**src/rtl/mem_access_unit.sv**
```systemverilog
// mem_access_unit: buffers pipeline load/store requests in a small FIFO and
// issues them one at a time to a stalling cache port. Each access gets one
// response strobe. Misaligned accesses and accesses that stall too long
// return an error response.
module mem_access_unit #(
  parameter int DEPTH   = 2,    // request buffer entries, power of 2, >= 2
  parameter int TIMEOUT = 255   // max stalled cycles per access, 1..255
) (
  input  logic        clk,
  input  logic        reset,
  input  logic        req_valid,
  output logic        req_ready,
  input  logic        req_we,
  input  logic [11:0] req_addr,
  input  logic [31:0] req_wdata,
  output logic        rsp_valid,
  output logic [31:0] rsp_rdata,
  output logic        rsp_err,
  output logic        mem_read,
  output logic        mem_write,
  output logic [9:0]  WordAddress,
  output logic [31:0] DataIn,
  input  logic        stall,
  input  logic [31:0] DataOut
);

  localparam int AW = (DEPTH > 1) ? $clog2(DEPTH) : 1;

  typedef enum logic [1:0] {
    IDLE   = 2'd0,
    ACCESS = 2'd1,
    RESP   = 2'd2
  } state_t;

  state_t state, state_next;

  // Request FIFO storage and bookkeeping
  logic          fifo_we    [DEPTH];
  logic [11:0]   fifo_addr  [DEPTH];
  logic [31:0]   fifo_wdata [DEPTH];
  logic [AW-1:0] wr_ptr, rd_ptr;
  logic [AW:0]   count;

  logic          push, pop;
  logic          fifo_empty;
  logic          head_we;
  logic [11:0]   head_addr;
  logic [31:0]   head_wdata;
  logic          head_aligned;
  logic          in_aligned;

  logic [7:0]    stall_cnt;
  logic          timed_out;

  logic          load_rsp;
  logic [31:0]   rsp_rdata_next;
  logic          rsp_err_next;

  assign fifo_empty   = (count == '0);
  assign req_ready    = (count != (AW+1)'(DEPTH));
  assign push         = req_valid & req_ready;
  assign head_we      = fifo_we[rd_ptr];
  assign head_addr    = fifo_addr[rd_ptr];
  assign head_wdata   = fifo_wdata[rd_ptr];
  assign head_aligned = (head_addr[1:0] == 2'b00);
  assign in_aligned   = (req_addr[1:0] == 2'b00);
  assign timed_out    = stall && (stall_cnt == 8'(TIMEOUT - 1));

  // FIFO payload write; the entries need no reset because count gates every read
  // NOTE: storage arrays are deliberately left out of the reset branch; only
  // the pointers and count that qualify them are reset.
  always_ff @(posedge clk) begin
    if (push) begin
      fifo_we[wr_ptr]    <= req_we;
      fifo_addr[wr_ptr]  <= req_addr;
      fifo_wdata[wr_ptr] <= req_wdata;
    end
  end

  // FIFO pointers and occupancy; simultaneous push and pop leaves count unchanged
  // NOTE: sequential state uses non-blocking assignments so every register
  // samples the pre-edge values regardless of statement order.
  always_ff @(posedge clk or posedge reset) begin
    if (reset) begin
      wr_ptr <= '0;
      rd_ptr <= '0;
      count  <= '0;
    end else begin
      if (push) wr_ptr <= wr_ptr + AW'(1);
      if (pop)  rd_ptr <= rd_ptr + AW'(1);
      case ({push, pop})
        2'b10:   count <= count + (AW+1)'(1);
        2'b01:   count <= count - (AW+1)'(1);
        default: count <= count;
      endcase
    end
  end

  // State register
  always_ff @(posedge clk or posedge reset) begin
    if (reset) state <= IDLE;
    else       state <= state_next;
  end

  // Next state, FIFO pop and response capture decisions
  // NOTE: every signal written here gets a default first so no path can
  // leave one unassigned and infer a latch.
  always_comb begin
    state_next     = state;
    pop            = 1'b0;
    load_rsp       = 1'b0;
    rsp_rdata_next = '0;
    rsp_err_next   = 1'b0;
    case (state)
      IDLE: begin
        if (!fifo_empty) begin
          if (head_aligned) begin
            state_next = ACCESS;
          end else begin
            pop          = 1'b1;
            load_rsp     = 1'b1;
            rsp_err_next = 1'b1;
            state_next   = RESP;
          end
        end else if (push && in_aligned) begin
          // Empty buffer: an aligned arrival goes straight to the cache
          state_next = ACCESS;
        end
      end
      ACCESS: begin
        if (!stall) begin
          pop            = 1'b1;
          load_rsp       = 1'b1;
          rsp_rdata_next = head_we ? 32'h0 : DataOut;
          state_next     = RESP;
        end else if (timed_out) begin
          pop          = 1'b1;
          load_rsp     = 1'b1;
          rsp_err_next = 1'b1;
          state_next   = RESP;
        end
      end
      RESP: begin
        if (!fifo_empty) state_next = head_aligned ? ACCESS : IDLE;
        else if (push && in_aligned) state_next = ACCESS;
        else state_next = IDLE;
      end
      default: state_next = IDLE;
    endcase
  end

  // Stall counter: zero outside ACCESS, so it is clear on every entry; saturates
  always_ff @(posedge clk or posedge reset) begin
    if (reset) begin
      stall_cnt <= '0;
    end else if (state != ACCESS) begin
      stall_cnt <= '0;
    end else if (stall && !timed_out) begin
      stall_cnt <= stall_cnt + 8'd1;
    end
  end

  // Response payload captured on the edge that finishes an access
  always_ff @(posedge clk or posedge reset) begin
    if (reset) begin
      rsp_rdata <= '0;
      rsp_err   <= 1'b0;
    end else if (load_rsp) begin
      rsp_rdata <= rsp_rdata_next;
      rsp_err   <= rsp_err_next;
    end
  end

  // Cache port driven from the FIFO head only while an access is outstanding
  always_comb begin
    rsp_valid   = (state == RESP);
    mem_read    = (state == ACCESS) && !head_we;
    mem_write   = (state == ACCESS) && head_we;
    WordAddress = (state == ACCESS) ? head_addr[11:2] : 10'h0;
    DataIn      = ((state == ACCESS) && head_we) ? head_wdata : 32'h0;
  end

endmodule

```
**config.mk**
```make
export PLATFORM = ihp-sg13g2
export DESIGN_NAME = mem_access_unit
export DESIGN_NICKNAME = d
export VERILOG_FILES = /design/src/rtl/mem_access_unit.sv
export SDC_FILE = /design/constraint.sdc
export NUM_CORES = 1
export LEC_CHECK = 0
export BUFFER_PORTS_ARGS = -buffer_cell sg13g2_buf_2
export CORE_MARGIN = 17
export CORE_UTILIZATION = 49
export CTS_CLUSTER_DIAMETER = 40
export DETAILED_ROUTE_END_ITERATION = 10
export GPL_TIMING_DRIVEN = 0
export PLACE_DENSITY_LB_ADDON = 0.12
export SYNTH_ARGS = -nofsm -noshare
export SYNTH_HDL_FRONTEND = slang
export SYNTH_SLANG_ARGS = --single-unit
```
**constraint.sdc**
```tcl
create_clock -name clk -period 1.2 [get_ports clk]
set_clock_uncertainty 0.15 [all_clocks]
set_input_delay 0.06 -clock clk [delete_from_list [all_inputs] [get_ports clk]]
set_output_delay 0.06 -clock clk [all_outputs]
set_load 0.05 [all_outputs]
```
[After elaboration in Yosys (flattened, before gate mapping)]
Memories as Yosys holds them, arrays and structs flattened.
Cells that the tools add are included.
Widths: inputs -> output; s select.
Word-level totals
  register bits: 47
  bits in writable memories: 90
  output and inout port bits: 79
  logic and storage cells: 65
  memories: 3
Operators by class
  add/subtract/negate cells: 5
  equality and inequality tests: 9
  multiplexer cells: 26
  bitwise operators: 1
  reductions and logical operators: 14
Memory list
  fifo_wdata: depth 2, width 32, read ports 1, clocked after Yosys merged registers in 0, write ports 1, line 40  | logic [31:0] fifo_wdata [DEPTH];
  fifo_addr: depth 2, width 12, read ports 1, clocked after Yosys merged registers in 0, write ports 1, line 39  | logic [11:0] fifo_addr [DEPTH];
  fifo_we: depth 2, width 1, read ports 1, clocked after Yosys merged registers in 0, write ports 1, line 38  | logic fifo_we [DEPTH];
Operator list (number)
  $mux 32: 4
  $mux 8: 2
  $mux 1: 10
  $mux 10: 1
  $mux 2: 5
  $add 8x1->8 const B: 1
  $eq 8x8->1 const B: 1
  $logic_not 2->1: 4
  $ne 3x3->1 const B: 2
  $pmux 2 s3: 1
  $logic_and 1x1->1: 5
  $eq 2x1->1 const B: 2
  $eq 2x2->1 const B: 2
  $pmux 1 s2: 2
  $pmux 2 s2: 1
  $reduce_bool 2->1: 2
  $add 1x1->1 const B: 2
  $add 2x1->2 const B: 1
  $logic_not 1->1: 2
  $ne 2x1->1 const B: 1
  $ne 2x2->1 const B: 1
  $reduce_and 2->1: 1
  $sub 2x1->2 const B: 1
  $and 1x1->1: 1

[Logic depth before layout (Yosys ltp)]
Gate-level depths: netlist of run 1.
  word-level depth: 7
  depth in mapped cells: 8
  mapped depth without buffers: 5

[Least setup slack after synthesis of run 1]
OpenSTA, ideal clock, no wires.
  path type: flip-flop to flip-flop
  from: register count[0]
  to: memory fifo_addr[1][1]
  library setup time: 0.122 ns
  arrival time: 1.160 ns
  required time: 0.928 ns
  setup slack: -0.232 ns
  cell stages (with the launch flop): 6
  clock period less this slack: 1.432 ns
  cells stage by stage: dfrbpq_1 -> nand2b_1 -> nand3_1 -> buf_1 -> buf_2 -> mux2_1
Between the ends
  cells in the longest elaborated chain, start to end: 4
Ends and longest elaborated chain
  start: declaration: line 42  | logic [AW:0] count;
  start signal: assignment: line 92  | 2'b10: count <= count + (AW+1)'(1);
  start signal: assignment: line 93  | 2'b01: count <= count - (AW+1)'(1);
  start signal: assignment: line 94  | default: count <= count;
  $ne 2x2->1: line 60  | assign req_ready = (count != (AW+1)'(DEPTH));
  net req_ready: line 12  | output logic req_ready,
  $and 1x1->1: line 61  | assign push = req_valid & req_ready;
  $mux 1: line 73  | if (push) begin
  $mux 1 (implied by the code): line 75  | fifo_addr[wr_ptr] <= req_addr;
  end: declaration: line 39
The timed path passes the listed nets, and every way through them passes these cells.

[Worst setup path after layout of run 1]
  from: register rd_ptr
  to: register rsp_rdata[8]
Between the ends
  cells in the longest elaborated chain, start to end: 5
Ends and longest elaborated chain
  start: declaration: line 41  | logic [AW-1:0] wr_ptr, rd_ptr;
  start signal: assignment: line 90  | if (pop) rd_ptr <= rd_ptr + AW'(1);
  $mem_v2 2x12
  $logic_not 2->1: line 65  | assign head_aligned = (head_addr[1:0] == 2'b00);
  $mux 1: line 117  | if (head_aligned) begin
  $mux 1: line 116  | if (!fifo_empty) begin
  $pmux 1 s2: line 114  | case (state)
  end signal: assignment: line 169  | rsp_rdata <= rsp_rdata_next;
  end: declaration: line 17  | output logic [31:0] rsp_rdata,
Several ways; a longest one is shown, not always the timed one.
A chain may end at the register's enable or synchronous reset.

==> impl_summary.txt, run 1 <==
----------------------------------------------------
[Run status]
  Result of the run ... finished, violations left
  Failing checks ... fanout limit, setup timing

[Routing]
  Total number of vias ... 5,575
  Via/cell ratio ... 5.58
  Wire length after detailed routing ... 30.5 mm
  Routed length per instance ... 30.5 microns
  Number of nets with antenna violations after routing ... 0
  Total DRC errors in the routed layout ... 0
  First-pass iteration count of the detailed router ... 4
  Count of routing violations after the opening detailed-route iteration ... 320

[CTS]
  Skew-Pair Late Insertion Delay ... 0.37 ns
  Root Driver ... sg13g2_buf_8
  # clock sinks ... 137
  Max clock buf depth ... 3
  Worst-path clk slew ... 0.03 ns
  H-tree levels ... 5
  Number of clock buffers inserted by TritonCTS ... 49
  CTS tree ... built

[Cells and area]
  Share of cells above drive strength 1 ... 0.369
  Most common library cell in the layout ignoring fill and taps ... sg13g2_dfrbpq_1
  Fraction of the core area covered by cells at the end of the flow ... 0.883
  Area growth, synth to finish ... 74.5%
  Top library cells by usage in the layout, fill and taps aside ... 130 x sg13g2_dfrbpq_1, 125 x sg13g2_buf_2, 109 x sg13g2_buf_8, 91 x sg13g2_mux2_1, 90 x sg13g2_tiehi
  Filler Cells Inserted ... 581
  Number of nets in the layout ... 1,073
  N_diodes ... 0

[Setup path]
  Startpoint type of the worst setup path ... flip-flop
  Data arrival time of the critical path ... 1.65 ns
  Critical Path Sink Type ... flip-flop
  Worst r2r path cells ... 11
  Destination of the worst register-to-register timing path ... rsp_rdata[8]
  Crit path from ... rd_ptr
  Worst Setup Path Type ... flip-flop to flip-flop
  Timing endpoint of the critical path ... rsp_rdata[8]
  Worst setup slack for register-to-register paths ... -0.36 ns
  Launching point of the worst reg2reg path ... rd_ptr
  Critical-path maximum fanout ... 8
  Required time at the endpoint of the critical path ... 1.30 ns

[Timing]
  Slew at the pin with the worst max-slew slack ... 0.247 ns
  Min Clock Period, post-route ... 1.56 ns
  Setup slack of the critical path after layout ... -0.356 ns
  Max frequency ... 0.643 GHz
  Setup repair after global routing missed its margin ... yes
  Count of final setup violators ... 171
  Share of the cycle needed by the critical path after routing ... 1.30
  Relative slew slack ... 0.901
  Final TNS setup ... -33.45 ns
  Final hold viol count ... 0
  Hold WS ... 0.0530 ns
  Max-fanout violation count ... 1
  Number of pins exceeding their max-slew limit in the final report ... 0

[Power]
  Worst vdd rail ir drop ... 13.4 mV
  PnR Total Power ... 0.0254 W
  Power per cell area ... 1300 mW/mm^2
  Reported leakage power ... 434 nW

[Placed design]
  Worst Setup Slack post-DPL ... -0.731 ns
  Gp weighted congestion ... 0.510
  Detailed placement HPWL ... 18.5 mm
  Quantity of I/O buffers inserted on ports ... 158

[Synth]
  Area of the mapped netlist ... 0.0112 sq mm
  Seq/Total Area, Yosys ... 0.597
  Synth unique cells ... 28
  Cell count after synthesis ... 525
  Post-synthesis area per instance ... 21.4 sq um
  Yosys Warn Count ... 1
  Yosys reg bits ... 137
  Most used flip-flop cell after synthesis ... sg13g2_dfrbpq_1

[Global routing]
  Number of global-route vias before repair ... 5,817
  Grt ovf ... 0
  First-pass GRT wire length ... 43.4 mm
  Global-route total usage across every layer ... 0.112
  Largest net degree at the start of global routing ... 17
  Antenna violations before repair ... 0

[Floorplan]
  Die area ... 0.0344 sq mm
  Placeable core region ... 0.0222 sq mm
  Initial core utilization ... 0.506
  Standard-cell rows ... 39
  TAP cells ... 0
  Num ports ... 160
  Die span in x ... 185 microns
  Height of the die ... 185 microns

[Worst hold path]
  HP Class ... input port to async pin

[Run]
  Number of maximum-capacitance constraint violations ... 0

----------------------------------------------------
[sequential cells by signal, indices dropped and copies added, names as in the netlist]
signal and flops:
fifo_we 2, fifo_wdata 64, stall_cnt 8, rsp_rdata 32, count 2, state 2, wr_ptr 1, rd_ptr 1
rsp_err 1, fifo_addr 24
[kinds of logic (layout without fill, tap and decap cells)]
family / Yosys count / after routing / synth area share
other: 1 / 90 / 0.000646
buffers and inverters: 41 / 426 / 0.0391
multiplexers: 92 / 92 / 0.148
AO/OA/AOI/OAI: 84 / 84 / 0.0786
flip-flops: 137 / 137 / 0.597
AND/OR/NAND/NOR: 158 / 158 / 0.121
XOR/XNOR: 12 / 12 / 0.0155
[final cells by class]
class                   count  area [sq um]  share of cell area
plain buffers              32           924              0.0471
clock buffers              49          1500              0.0767
clock inverters             9          49.0             0.00250
inverters                   6          34.5             0.00176
multi-input cells         346          4370               0.223
flip-flops and latches    137          6720               0.343
tie cells                  90           653              0.0333
repair buffers            330          5360               0.273
[how the worst min path moves through the flow]
| stage | from | endpoint | slack (ns) | cells after the start |
|---|---|---|---|---|
| 2_1_floorplan | req_addr[10] | fifo_addr[0][10] | 0.04 | 1 |
| 3_3_place_gp | req_wdata[16] | fifo_wdata[0][16] | 0.11 | 2 |
| 3_5_place_dp | req_wdata[11] | fifo_wdata[0][11] | 0.11 | 2 |
| 4_1_cts | reset | stall_cnt[0] | 0.04 | 4 |
| 5_1_grt | reset | rsp_rdata[30] | 0.06 | 4 |
| 6_report | reset | stall_cnt[0] | 0.05 | 4 |
[Yosys cell counts, types with 2 or more instances]
| cell | instances | share of area |
|---|---|---|
| sg13g2_nand2_1 | 15 | 0.0097 |
| sg13g2_nor3_1 | 2 | 0.0016 |
| sg13g2_a21oi_1 | 45 | 0.036 |
| sg13g2_buf_2 | 12 | 0.0097 |
| sg13g2_nor2_1 | 45 | 0.029 |
| sg13g2_inv_1 | 6 | 0.0029 |
| sg13g2_a21o_1 | 33 | 0.037 |
| sg13g2_nand3b_1 | 2 | 0.0023 |
| sg13g2_xor2_1 | 6 | 0.0077 |
| sg13g2_xnor2_1 | 6 | 0.0077 |
| sg13g2_nor2b_1 | 35 | 0.028 |
| sg13g2_and2_1 | 33 | 0.027 |
| sg13g2_dfrbpq_1 | 137 | 0.60 |
| sg13g2_buf_1 | 19 | 0.012 |
| sg13g2_buf_16 | 3 | 0.012 |
| sg13g2_o21ai_1 | 5 | 0.0040 |
| sg13g2_mux2_1 | 92 | 0.15 |
| sg13g2_nand2b_1 | 13 | 0.010 |
| sg13g2_nand3_1 | 4 | 0.0032 |
| sg13g2_nand4_1 | 4 | 0.0039 |
[power breakdown]
part | internal (W) | switching [W] | total (W)
Sequential | 0.00896 | 0.000797 | 0.00976
Clock | 0.00397 | 0.00170 | 0.00567
Combinational | 0.00576 | 0.00425 | 0.0100
Total | 0.0187 | 0.00675 | 0.0254
[stage by stage]
| step | instance area, sq um | std cells |
|---|---|---|
| finish | 19600 | 999 |
| global route | 19600 | 999 |
| CTS | 18900 | 975 |
| detailed placement | 14000 | 810 |
| global placement | 13700 | 772 |
| floorplan | 12300 | 614 |
[repair_timing]
action	4_1_cts	5_1_grt
hold buffers	79	0
setup buffers	32	31
gates cloned	0	0
hold endpoints to repair	132	0
pin swaps	42	28
setup endpoints to repair	171	174
resized for setup	257	72
[per-layer routing]
| layer | vias up | global-route usage | routed length (microns) |
|---|---|---|---|
| Metal3 | 157 | 0.156 | 11300 |
| Metal5 | - | 0 | 18 |
| Metal4 | 4 | 0.00221 | 973 |
| Metal2 | 2661 | 0.307 | 18200 |
| Metal1 | 2753 | - | - |
[worst max-delay path, stage by stage, from the launching register on]
cell and delay (ns):
sg13g2_dfrbpq_1 0.19, sg13g2_buf_8 0.08, sg13g2_buf_1 0.09, sg13g2_buf_2 0.09, sg13g2_nor3_2 0.04, sg13g2_a21o_1 0.13
sg13g2_o21ai_1 0.16, sg13g2_nand2_2 0.09, sg13g2_buf_8 0.11, sg13g2_buf_16 0.08, sg13g2_buf_4 0.09, sg13g2_a21o_1 0.12
Power figures use the tool's default switching activity.
==> run 2: changes to the inputs <==
--- a/config.mk
+++ b/config.mk
@@ -12,6 +12,7 @@
 export DETAILED_ROUTE_END_ITERATION = 10
 export GPL_TIMING_DRIVEN = 0
 export PLACE_DENSITY_LB_ADDON = 0.12
+export SLEW_MARGIN = 20
 export SYNTH_ARGS = -nofsm -noshare
 export SYNTH_HDL_FRONTEND = slang
 export SYNTH_SLANG_ARGS = --single-unit
==> constraint.sdc (replaced) <==
create_clock -name clk -period 1.2 [get_ports clk]
set_clock_uncertainty 0.15 [all_clocks]
set_input_delay 0.12 -clock clk [delete_from_list [all_inputs] [get_ports clk]]
set_output_delay 0.12 -clock clk [all_outputs]
set_load 0.05 [all_outputs]
==> run 2 against run 1 <==
The flow still finishes with violations (fanout limit, setup timing). Largest cell class unchanged. Count of clock-buffer cells in the layout up 1. Clock power up 1%. Flip-flop and latch count unchanged. Die area unchanged.
==> impl_summary.txt, run 2 (synthesized netlist as in run 1, its figures left out) <==
----------------------------------------------------
[Power]
  Power per cell area ... 1290 mW/mm^2
  Reported leakage power ... 441 nW
  PnR Total Power ... 0.0251 W
  Worst vdd rail ir drop ... 24.0 mV

[Routing]
  Total DRC errors in the routed layout ... 0
  Metal4 wire len ... 887 microns
  Routed length per instance ... 30.1 microns
  Via/cell ratio ... 5.43
  Metal3 layer wire length in the routed design ... 11.1 mm
  Total number of vias ... 5,464
  Wire length after detailed routing ... 30.3 mm
  Count of routing violations after the opening detailed-route iteration ... 379
  Routed length on Metal2 ... 18.3 mm
  First-pass iteration count of the detailed router ... 4
  Number of nets with antenna violations after routing ... 0

[Cells and area]
  Most flop-heavy register ... fifo_wdata
  Fraction of the core area covered by cells at the end of the flow ... 0.876
  Area growth, synth to finish ... 73.1%
  Most common library cell in the layout ignoring fill and taps ... sg13g2_buf_2
  Share of cells above drive strength 1 ... 0.370
  Total non-filler cell area in the finished layout ... 0.0195 sq mm
  Number of flip-flops in the largest register ... 64
  Filler Cells Inserted ... 580
  Top library cells by usage in the layout, fill and taps aside ... 132 x sg13g2_buf_2, 127 x sg13g2_dfrbpq_1, 97 x sg13g2_buf_8, 91 x sg13g2_mux2_1, 90 x sg13g2_tiehi
  Largest registers ... fifo_wdata x64, rsp_rdata x32, fifo_addr x24
  Number of nets in the layout ... 1,079
  N_diodes ... 0

[CTS]
  H-tree levels ... 5
  Root Driver ... sg13g2_buf_8
  Number of clock buffers inserted by TritonCTS ... 49
  CTS tree ... built
  Worst-path clk slew ... 0.03 ns
  Max clock buf depth ... 3
  # clock sinks ... 137
  Skew-Pair Late Insertion Delay ... 0.37 ns

[Global routing]
  Global-route total usage across every layer ... 0.112
  Antenna violations before repair ... 0
  Largest net degree at the start of global routing ... 17
  Grt ovf ... 0
  Number of global-route vias before repair ... 5,672
  First-pass GRT wire length ... 43.0 mm

[Setup path]
  Critical-path maximum fanout ... 8
  Critical Path Sink Type ... flip-flop
  Required time at the endpoint of the critical path ... 1.30 ns
  Startpoint type of the worst setup path ... flip-flop
  Worst Setup Path Type ... flip-flop to flip-flop
  Data arrival time of the critical path ... 1.66 ns

[Floorplan]
  Standard-cell rows ... 39
  Die span in x ... 185 microns
  TAP cells ... 0
  Die area ... 0.0344 sq mm
  Height of the die ... 185 microns
  Num ports ... 160
  Placeable core region ... 0.0222 sq mm
  Initial core utilization ... 0.506

[Timing]
  Final hold viol count ... 0
  Count of final setup violators ... 165
  Final TNS setup ... -28.12 ns
  Min Clock Period, post-route ... 1.56 ns
  Slew at the pin with the worst max-slew slack ... 0.241 ns
  Setup slack of the critical path after layout ... -0.358 ns
  Max-fanout violation count ... 1
  Share of the cycle needed by the critical path after routing ... 1.30
  Max frequency ... 0.642 GHz
  Number of pins exceeding their max-slew limit in the final report ... 0
  Relative slew slack ... 0.904
  Setup repair after global routing missed its margin ... yes

[Placed design]
  Quantity of I/O buffers inserted on ports ... 158
  Detailed placement HPWL ... 18.1 mm
  Area of placed instances ... 0.0140 sq mm
  Gp weighted congestion ... 0.548

[Run status]
  Result of the run ... finished, violations left
  Failing checks ... fanout limit, setup timing

[Worst hold path]
  HP Class ... flip-flop to flip-flop

[Run]
  Number of maximum-capacitance constraint violations ... 0

----------------------------------------------------
[run 2: metal layers]
metal	vias up	GRT usage
Metal5	-	0
Metal3	117	0.154
Metal4	2	0.00326
Metal2	2579	0.308
Metal1	2766	-
[run 2: repair_timing]
action / in CTS / in global routing
pin swaps: 41 / 18
hold buffers: 80 / 0
gates resized for setup: 267 / 55
gates cloned: 0 / 0
hold endpoints to repair: 132 / 0
setup buffers: 39 / 30
setup endpoints to repair: 174 / 172
[run 2: final cells by class]
class | instances | area, sq um | area share
clock buffer | 50 | 1510 | 0.0777
tie | 90 | 653 | 0.0336
buffer | 31 | 856 | 0.0440
multi-input combinational | 346 | 4370 | 0.225
clock inverter | 9 | 49.0 | 0.00252
inverter | 6 | 39.9 | 0.00205
timing repair buffer | 337 | 5250 | 0.270
sequential | 137 | 6730 | 0.346
[run 2: path summary, 6_finish.rpt]
kind	from	cells after the start	slack, ns	to
worst max-delay path	rd_ptr	9	-0.36	rsp_rdata[13]
worst min-delay path	wr_ptr	1	0.16	wr_ptr
worst max register to register	rd_ptr	9	-0.36	rsp_rdata[13]
worst min register to register	wr_ptr	1	0.16	wr_ptr
max in group asynchronous	reset	6	0.01	rsp_rdata[8]
min in group asynchronous	reset	4	0.34	rsp_rdata[24]
[run 2: worst max-delay path, stage by stage, from the launching register on]
cell and delay, ns:
sg13g2_dfrbpq_2 0.22, sg13g2_buf_1 0.12, sg13g2_nor3_1 0.06, sg13g2_a21o_1 0.15, sg13g2_o21ai_1 0.18, sg13g2_nand2_2 0.11
sg13g2_buf_8 0.12, sg13g2_buf_16 0.08, sg13g2_buf_2 0.11, sg13g2_a21o_1 0.14
[run 2: power breakdown]
part           switching, W  internal (W)
registers          0.000792       0.00897
clock network       0.00176       0.00398
logic               0.00414       0.00548
[run 2: stage by stage]
stage | worst slack [ns] | hold WS [ns] | std cells
4_1_cts | -0.356 | 0.145 | 983
3_5_place_dp | -0.688 | 0.144 | 810
3_3_place_gp | -0.326 | 0.127 | 772
6_report | -0.358 | 0.155 | 1006
2_1_floorplan | -0.103 | 0.0991 | 614
5_1_grt | -0.444 | 0.136 | 1006
==> run 3: changes to the inputs <==
--- a/config.mk
+++ b/config.mk
@@ -7,7 +7,7 @@
 export LEC_CHECK = 0
 export BUFFER_PORTS_ARGS = -buffer_cell sg13g2_buf_2
 export CORE_MARGIN = 17
-export CORE_UTILIZATION = 49
+export CORE_UTILIZATION = 41
 export CTS_CLUSTER_DIAMETER = 40
 export DETAILED_ROUTE_END_ITERATION = 10
 export GPL_TIMING_DRIVEN = 0
==> run 3 against run 2 <==
The flow still finishes with violations (fanout limit, setup timing). Count of clock-buffer cells in the layout is 1 higher. Hold slack worse by 0.030 ns. First-iteration DRC count is 53% lower. Worst setup slack better by 0.023 ns. Utilization is 15 points lower. Maximum frequency is 1.5% higher. Power is 0.73% lower. Die area is 16% higher. Register-to-register slack better by 0.02 ns. Critical endpoint is now rsp_rdata[6].
==> impl_summary.txt, run 3 (synthesized netlist as in run 1, its figures left out) <==
----------------------------------------------------
[Setup path]
  Worst r2r path cells ... 11
  Critical-path maximum fanout ... 8
  Required time at the endpoint of the critical path ... 1.29 ns
  Data arrival time of the critical path ... 1.63 ns
  Critical Path Sink Type ... flip-flop
  Worst setup slack for register-to-register paths ... -0.33 ns
  Destination of the worst register-to-register timing path ... rsp_rdata[6]
  Launching point of the worst reg2reg path ... rd_ptr
  Startpoint type of the worst setup path ... flip-flop
  Worst Setup Path Type ... flip-flop to flip-flop

[Cells and area]
  Filler-free cell count of the finished design ... 1,012
  Top library cells by usage in the layout, fill and taps aside ... 129 x sg13g2_buf_2, 127 x sg13g2_dfrbpq_1, 112 x sg13g2_buf_8, 91 x sg13g2_mux2_1, 90 x sg13g2_tiehi
  Share of cells above drive strength 1 ... 0.362
  Area growth, synth to finish ... 74.3%
  Storage cell area ... 0.00673 sq mm
  Most common library cell in the layout ignoring fill and taps ... sg13g2_buf_2
  N_diodes ... 0
  Filler Cells Inserted ... 1,044
  Area taken by multi-input logic gates ... 0.00432 sq mm
  Number of nets in the layout ... 1,084
  Most flop-heavy register ... fifo_wdata
  Total non-filler cell area in the finished layout ... 0.0196 sq mm
  Number of flip-flops in the largest register ... 64
  Fraction of the core area covered by cells at the end of the flow ... 0.730
  Largest registers ... fifo_wdata x64, rsp_rdata x32, fifo_addr x24

[Floorplan]
  Num ports ... 160
  TAP cells ... 0
  Die span in x ... 200 microns
  Placeable core region ... 0.0268 sq mm
  Initial core utilization ... 0.419
  Height of the die ... 200 microns
  Die area ... 0.0398 sq mm
  Standard-cell rows ... 43

[Placed design]
  Detailed placement HPWL ... 18.7 mm
  Quantity of I/O buffers inserted on ports ... 158
  Gp weighted congestion ... 0.516
  Area of placed instances ... 0.0140 sq mm
  Number of cells in the design after placement ... 811

[Routing]
  Routed length on Metal2 ... 15.9 mm
  Routed length per instance ... 27.0 microns
  Metal3 layer wire length in the routed design ... 11.2 mm
  Count of routing violations after the opening detailed-route iteration ... 180
  Total number of vias ... 5,275
  Wire length after detailed routing ... 27.4 mm
  First-pass iteration count of the detailed router ... 4
  Via/cell ratio ... 5.21
  Total DRC errors in the routed layout ... 0
  Metal4 wire len ... 360 microns
  Number of nets with antenna violations after routing ... 0

[Power]
  Worst vdd rail ir drop ... 10.2 mV
  Reported leakage power ... 702 nW
  Power per cell area ... 1270 mW/mm^2

[Timing]
  Hold WS ... 0.126 ns
  Final hold viol count ... 0
  Setup slack of the critical path after layout ... -0.334 ns
  Setup repair after global routing missed its margin ... yes
  Count of final setup violators ... 155
  Relative slew slack ... 0.905
  Max-fanout violation count ... 1
  Share of the cycle needed by the critical path after routing ... 1.28
  Slew at the pin with the worst max-slew slack ... 0.239 ns
  Number of pins exceeding their max-slew limit in the final report ... 0
  Max frequency ... 0.652 GHz
  Min Clock Period, post-route ... 1.53 ns

[CTS]
  CTS tree ... built
  Skew-Pair Late Insertion Delay ... 0.37 ns
  Worst-path clk slew ... 0.02 ns
  Root Driver ... sg13g2_buf_8
  H-tree levels ... 5
  Max clock buf depth ... 3
  # clock sinks ... 137
  Number of clock buffers inserted by TritonCTS ... 49

[Run status]
  Result of the run ... finished, violations left
  Failing checks ... fanout limit, setup timing

[Global routing]
  Grt ovf ... 0
  Number of global-route vias before repair ... 5,753
  Global-route total usage across every layer ... 0.0897
  First-pass GRT wire length ... 40.6 mm
  Largest net degree at the start of global routing ... 17
  Antenna violations before repair ... 0

[Run]
  Number of maximum-capacitance constraint violations ... 0

[Worst hold path]
  HP Class ... input port to async pin

----------------------------------------------------
run 3: changes by cell type in the layout (fill, tap and decap cells not counted), moves of 2 or more:
cell and change:
sg13g2_a21oi_1 +7, sg13g2_a21oi_2 -7, sg13g2_buf_2 -3, sg13g2_buf_4 -5
sg13g2_buf_8 +15, sg13g2_nor2_1 +2, sg13g2_nor2_2 -2
run 3: how the worst max path moves through the flow:
| stage | from | to | slack, ns | cells after the start |
|---|---|---|---|---|
| floorplan | rd_ptr | DataIn[10] | -0.10 | 5 |
| global placement | rd_ptr | DataIn[18] | -0.35 | 6 |
| detailed placement | count[0] | fifo_addr[0][6] | -0.72 | 8 |
| CTS | rd_ptr | DataIn[15] | -0.36 | 8 |
| global route | rd_ptr | rsp_rdata[6] | -0.40 | 11 |
| finish | rd_ptr | rsp_rdata[6] | -0.33 | 11 |
run 3: repair_timing:
item / CTS / global route
setup buffers: 25 / 41
resized for setup: 258 / 60
setup endpoints to repair: 171 / 172
hold buffers: 79 / 0
pin swaps: 41 / 15
endpoints found under the hold margin: 132 / 0
run 3: layer usage:
metal,global-route usage,share of wire
Metal3,0.136,0.41
Metal5,0,0
Metal4,0.000897,0.013
Metal2,0.233,0.58
run 3: layout make-up:
| cell class | instances | area share |
|---|---|---|
| repair buffers | 341 | 0.273 |
| inverters | 6 | 0.00176 |
| plain buffers | 32 | 0.0480 |
| multi-input cells | 346 | 0.220 |
| clock inverters | 9 | 0.00250 |
| flip-flops and latches | 137 | 0.343 |
| clock buffers | 51 | 0.0775 |
| tie cells | 90 | 0.0333 |
run 3: stage by stage:
step | setup TNS [ns] | power [W] | worst slack (ns)
floorplan | -8.83 | 0.0144 | -0.103
global placement | -18.14 | 0.0158 | -0.355
detailed placement | -76.42 | 0.0162 | -0.720
CTS | -26.02 | 0.0241 | -0.355
global route | -36.24 | 0.0259 | -0.404
finish | -24.57 | 0.0249 | -0.334
run 3: critical path: stages (launching register included):
cell and delay, ns:
sg13g2_dfrbpq_2 0.23, sg13g2_buf_1 0.10, sg13g2_buf_8 0.08, sg13g2_buf_8 0.06
sg13g2_nor3_1 0.03, sg13g2_a21o_1 0.12, sg13g2_o21ai_1 0.16, sg13g2_nand2_2 0.09
sg13g2_buf_8 0.10, sg13g2_buf_16 0.08, sg13g2_buf_4 0.09, sg13g2_a21o_1 0.12
run 3: power by group:
| group | internal (W) | switching [W] | total, W |
|---|---|---|---|
| combinational | 0.00565 | 0.00395 | 0.00959 |
| sequential | 0.00897 | 0.000714 | 0.00968 |
| clock | 0.00399 | 0.00168 | 0.00566 |
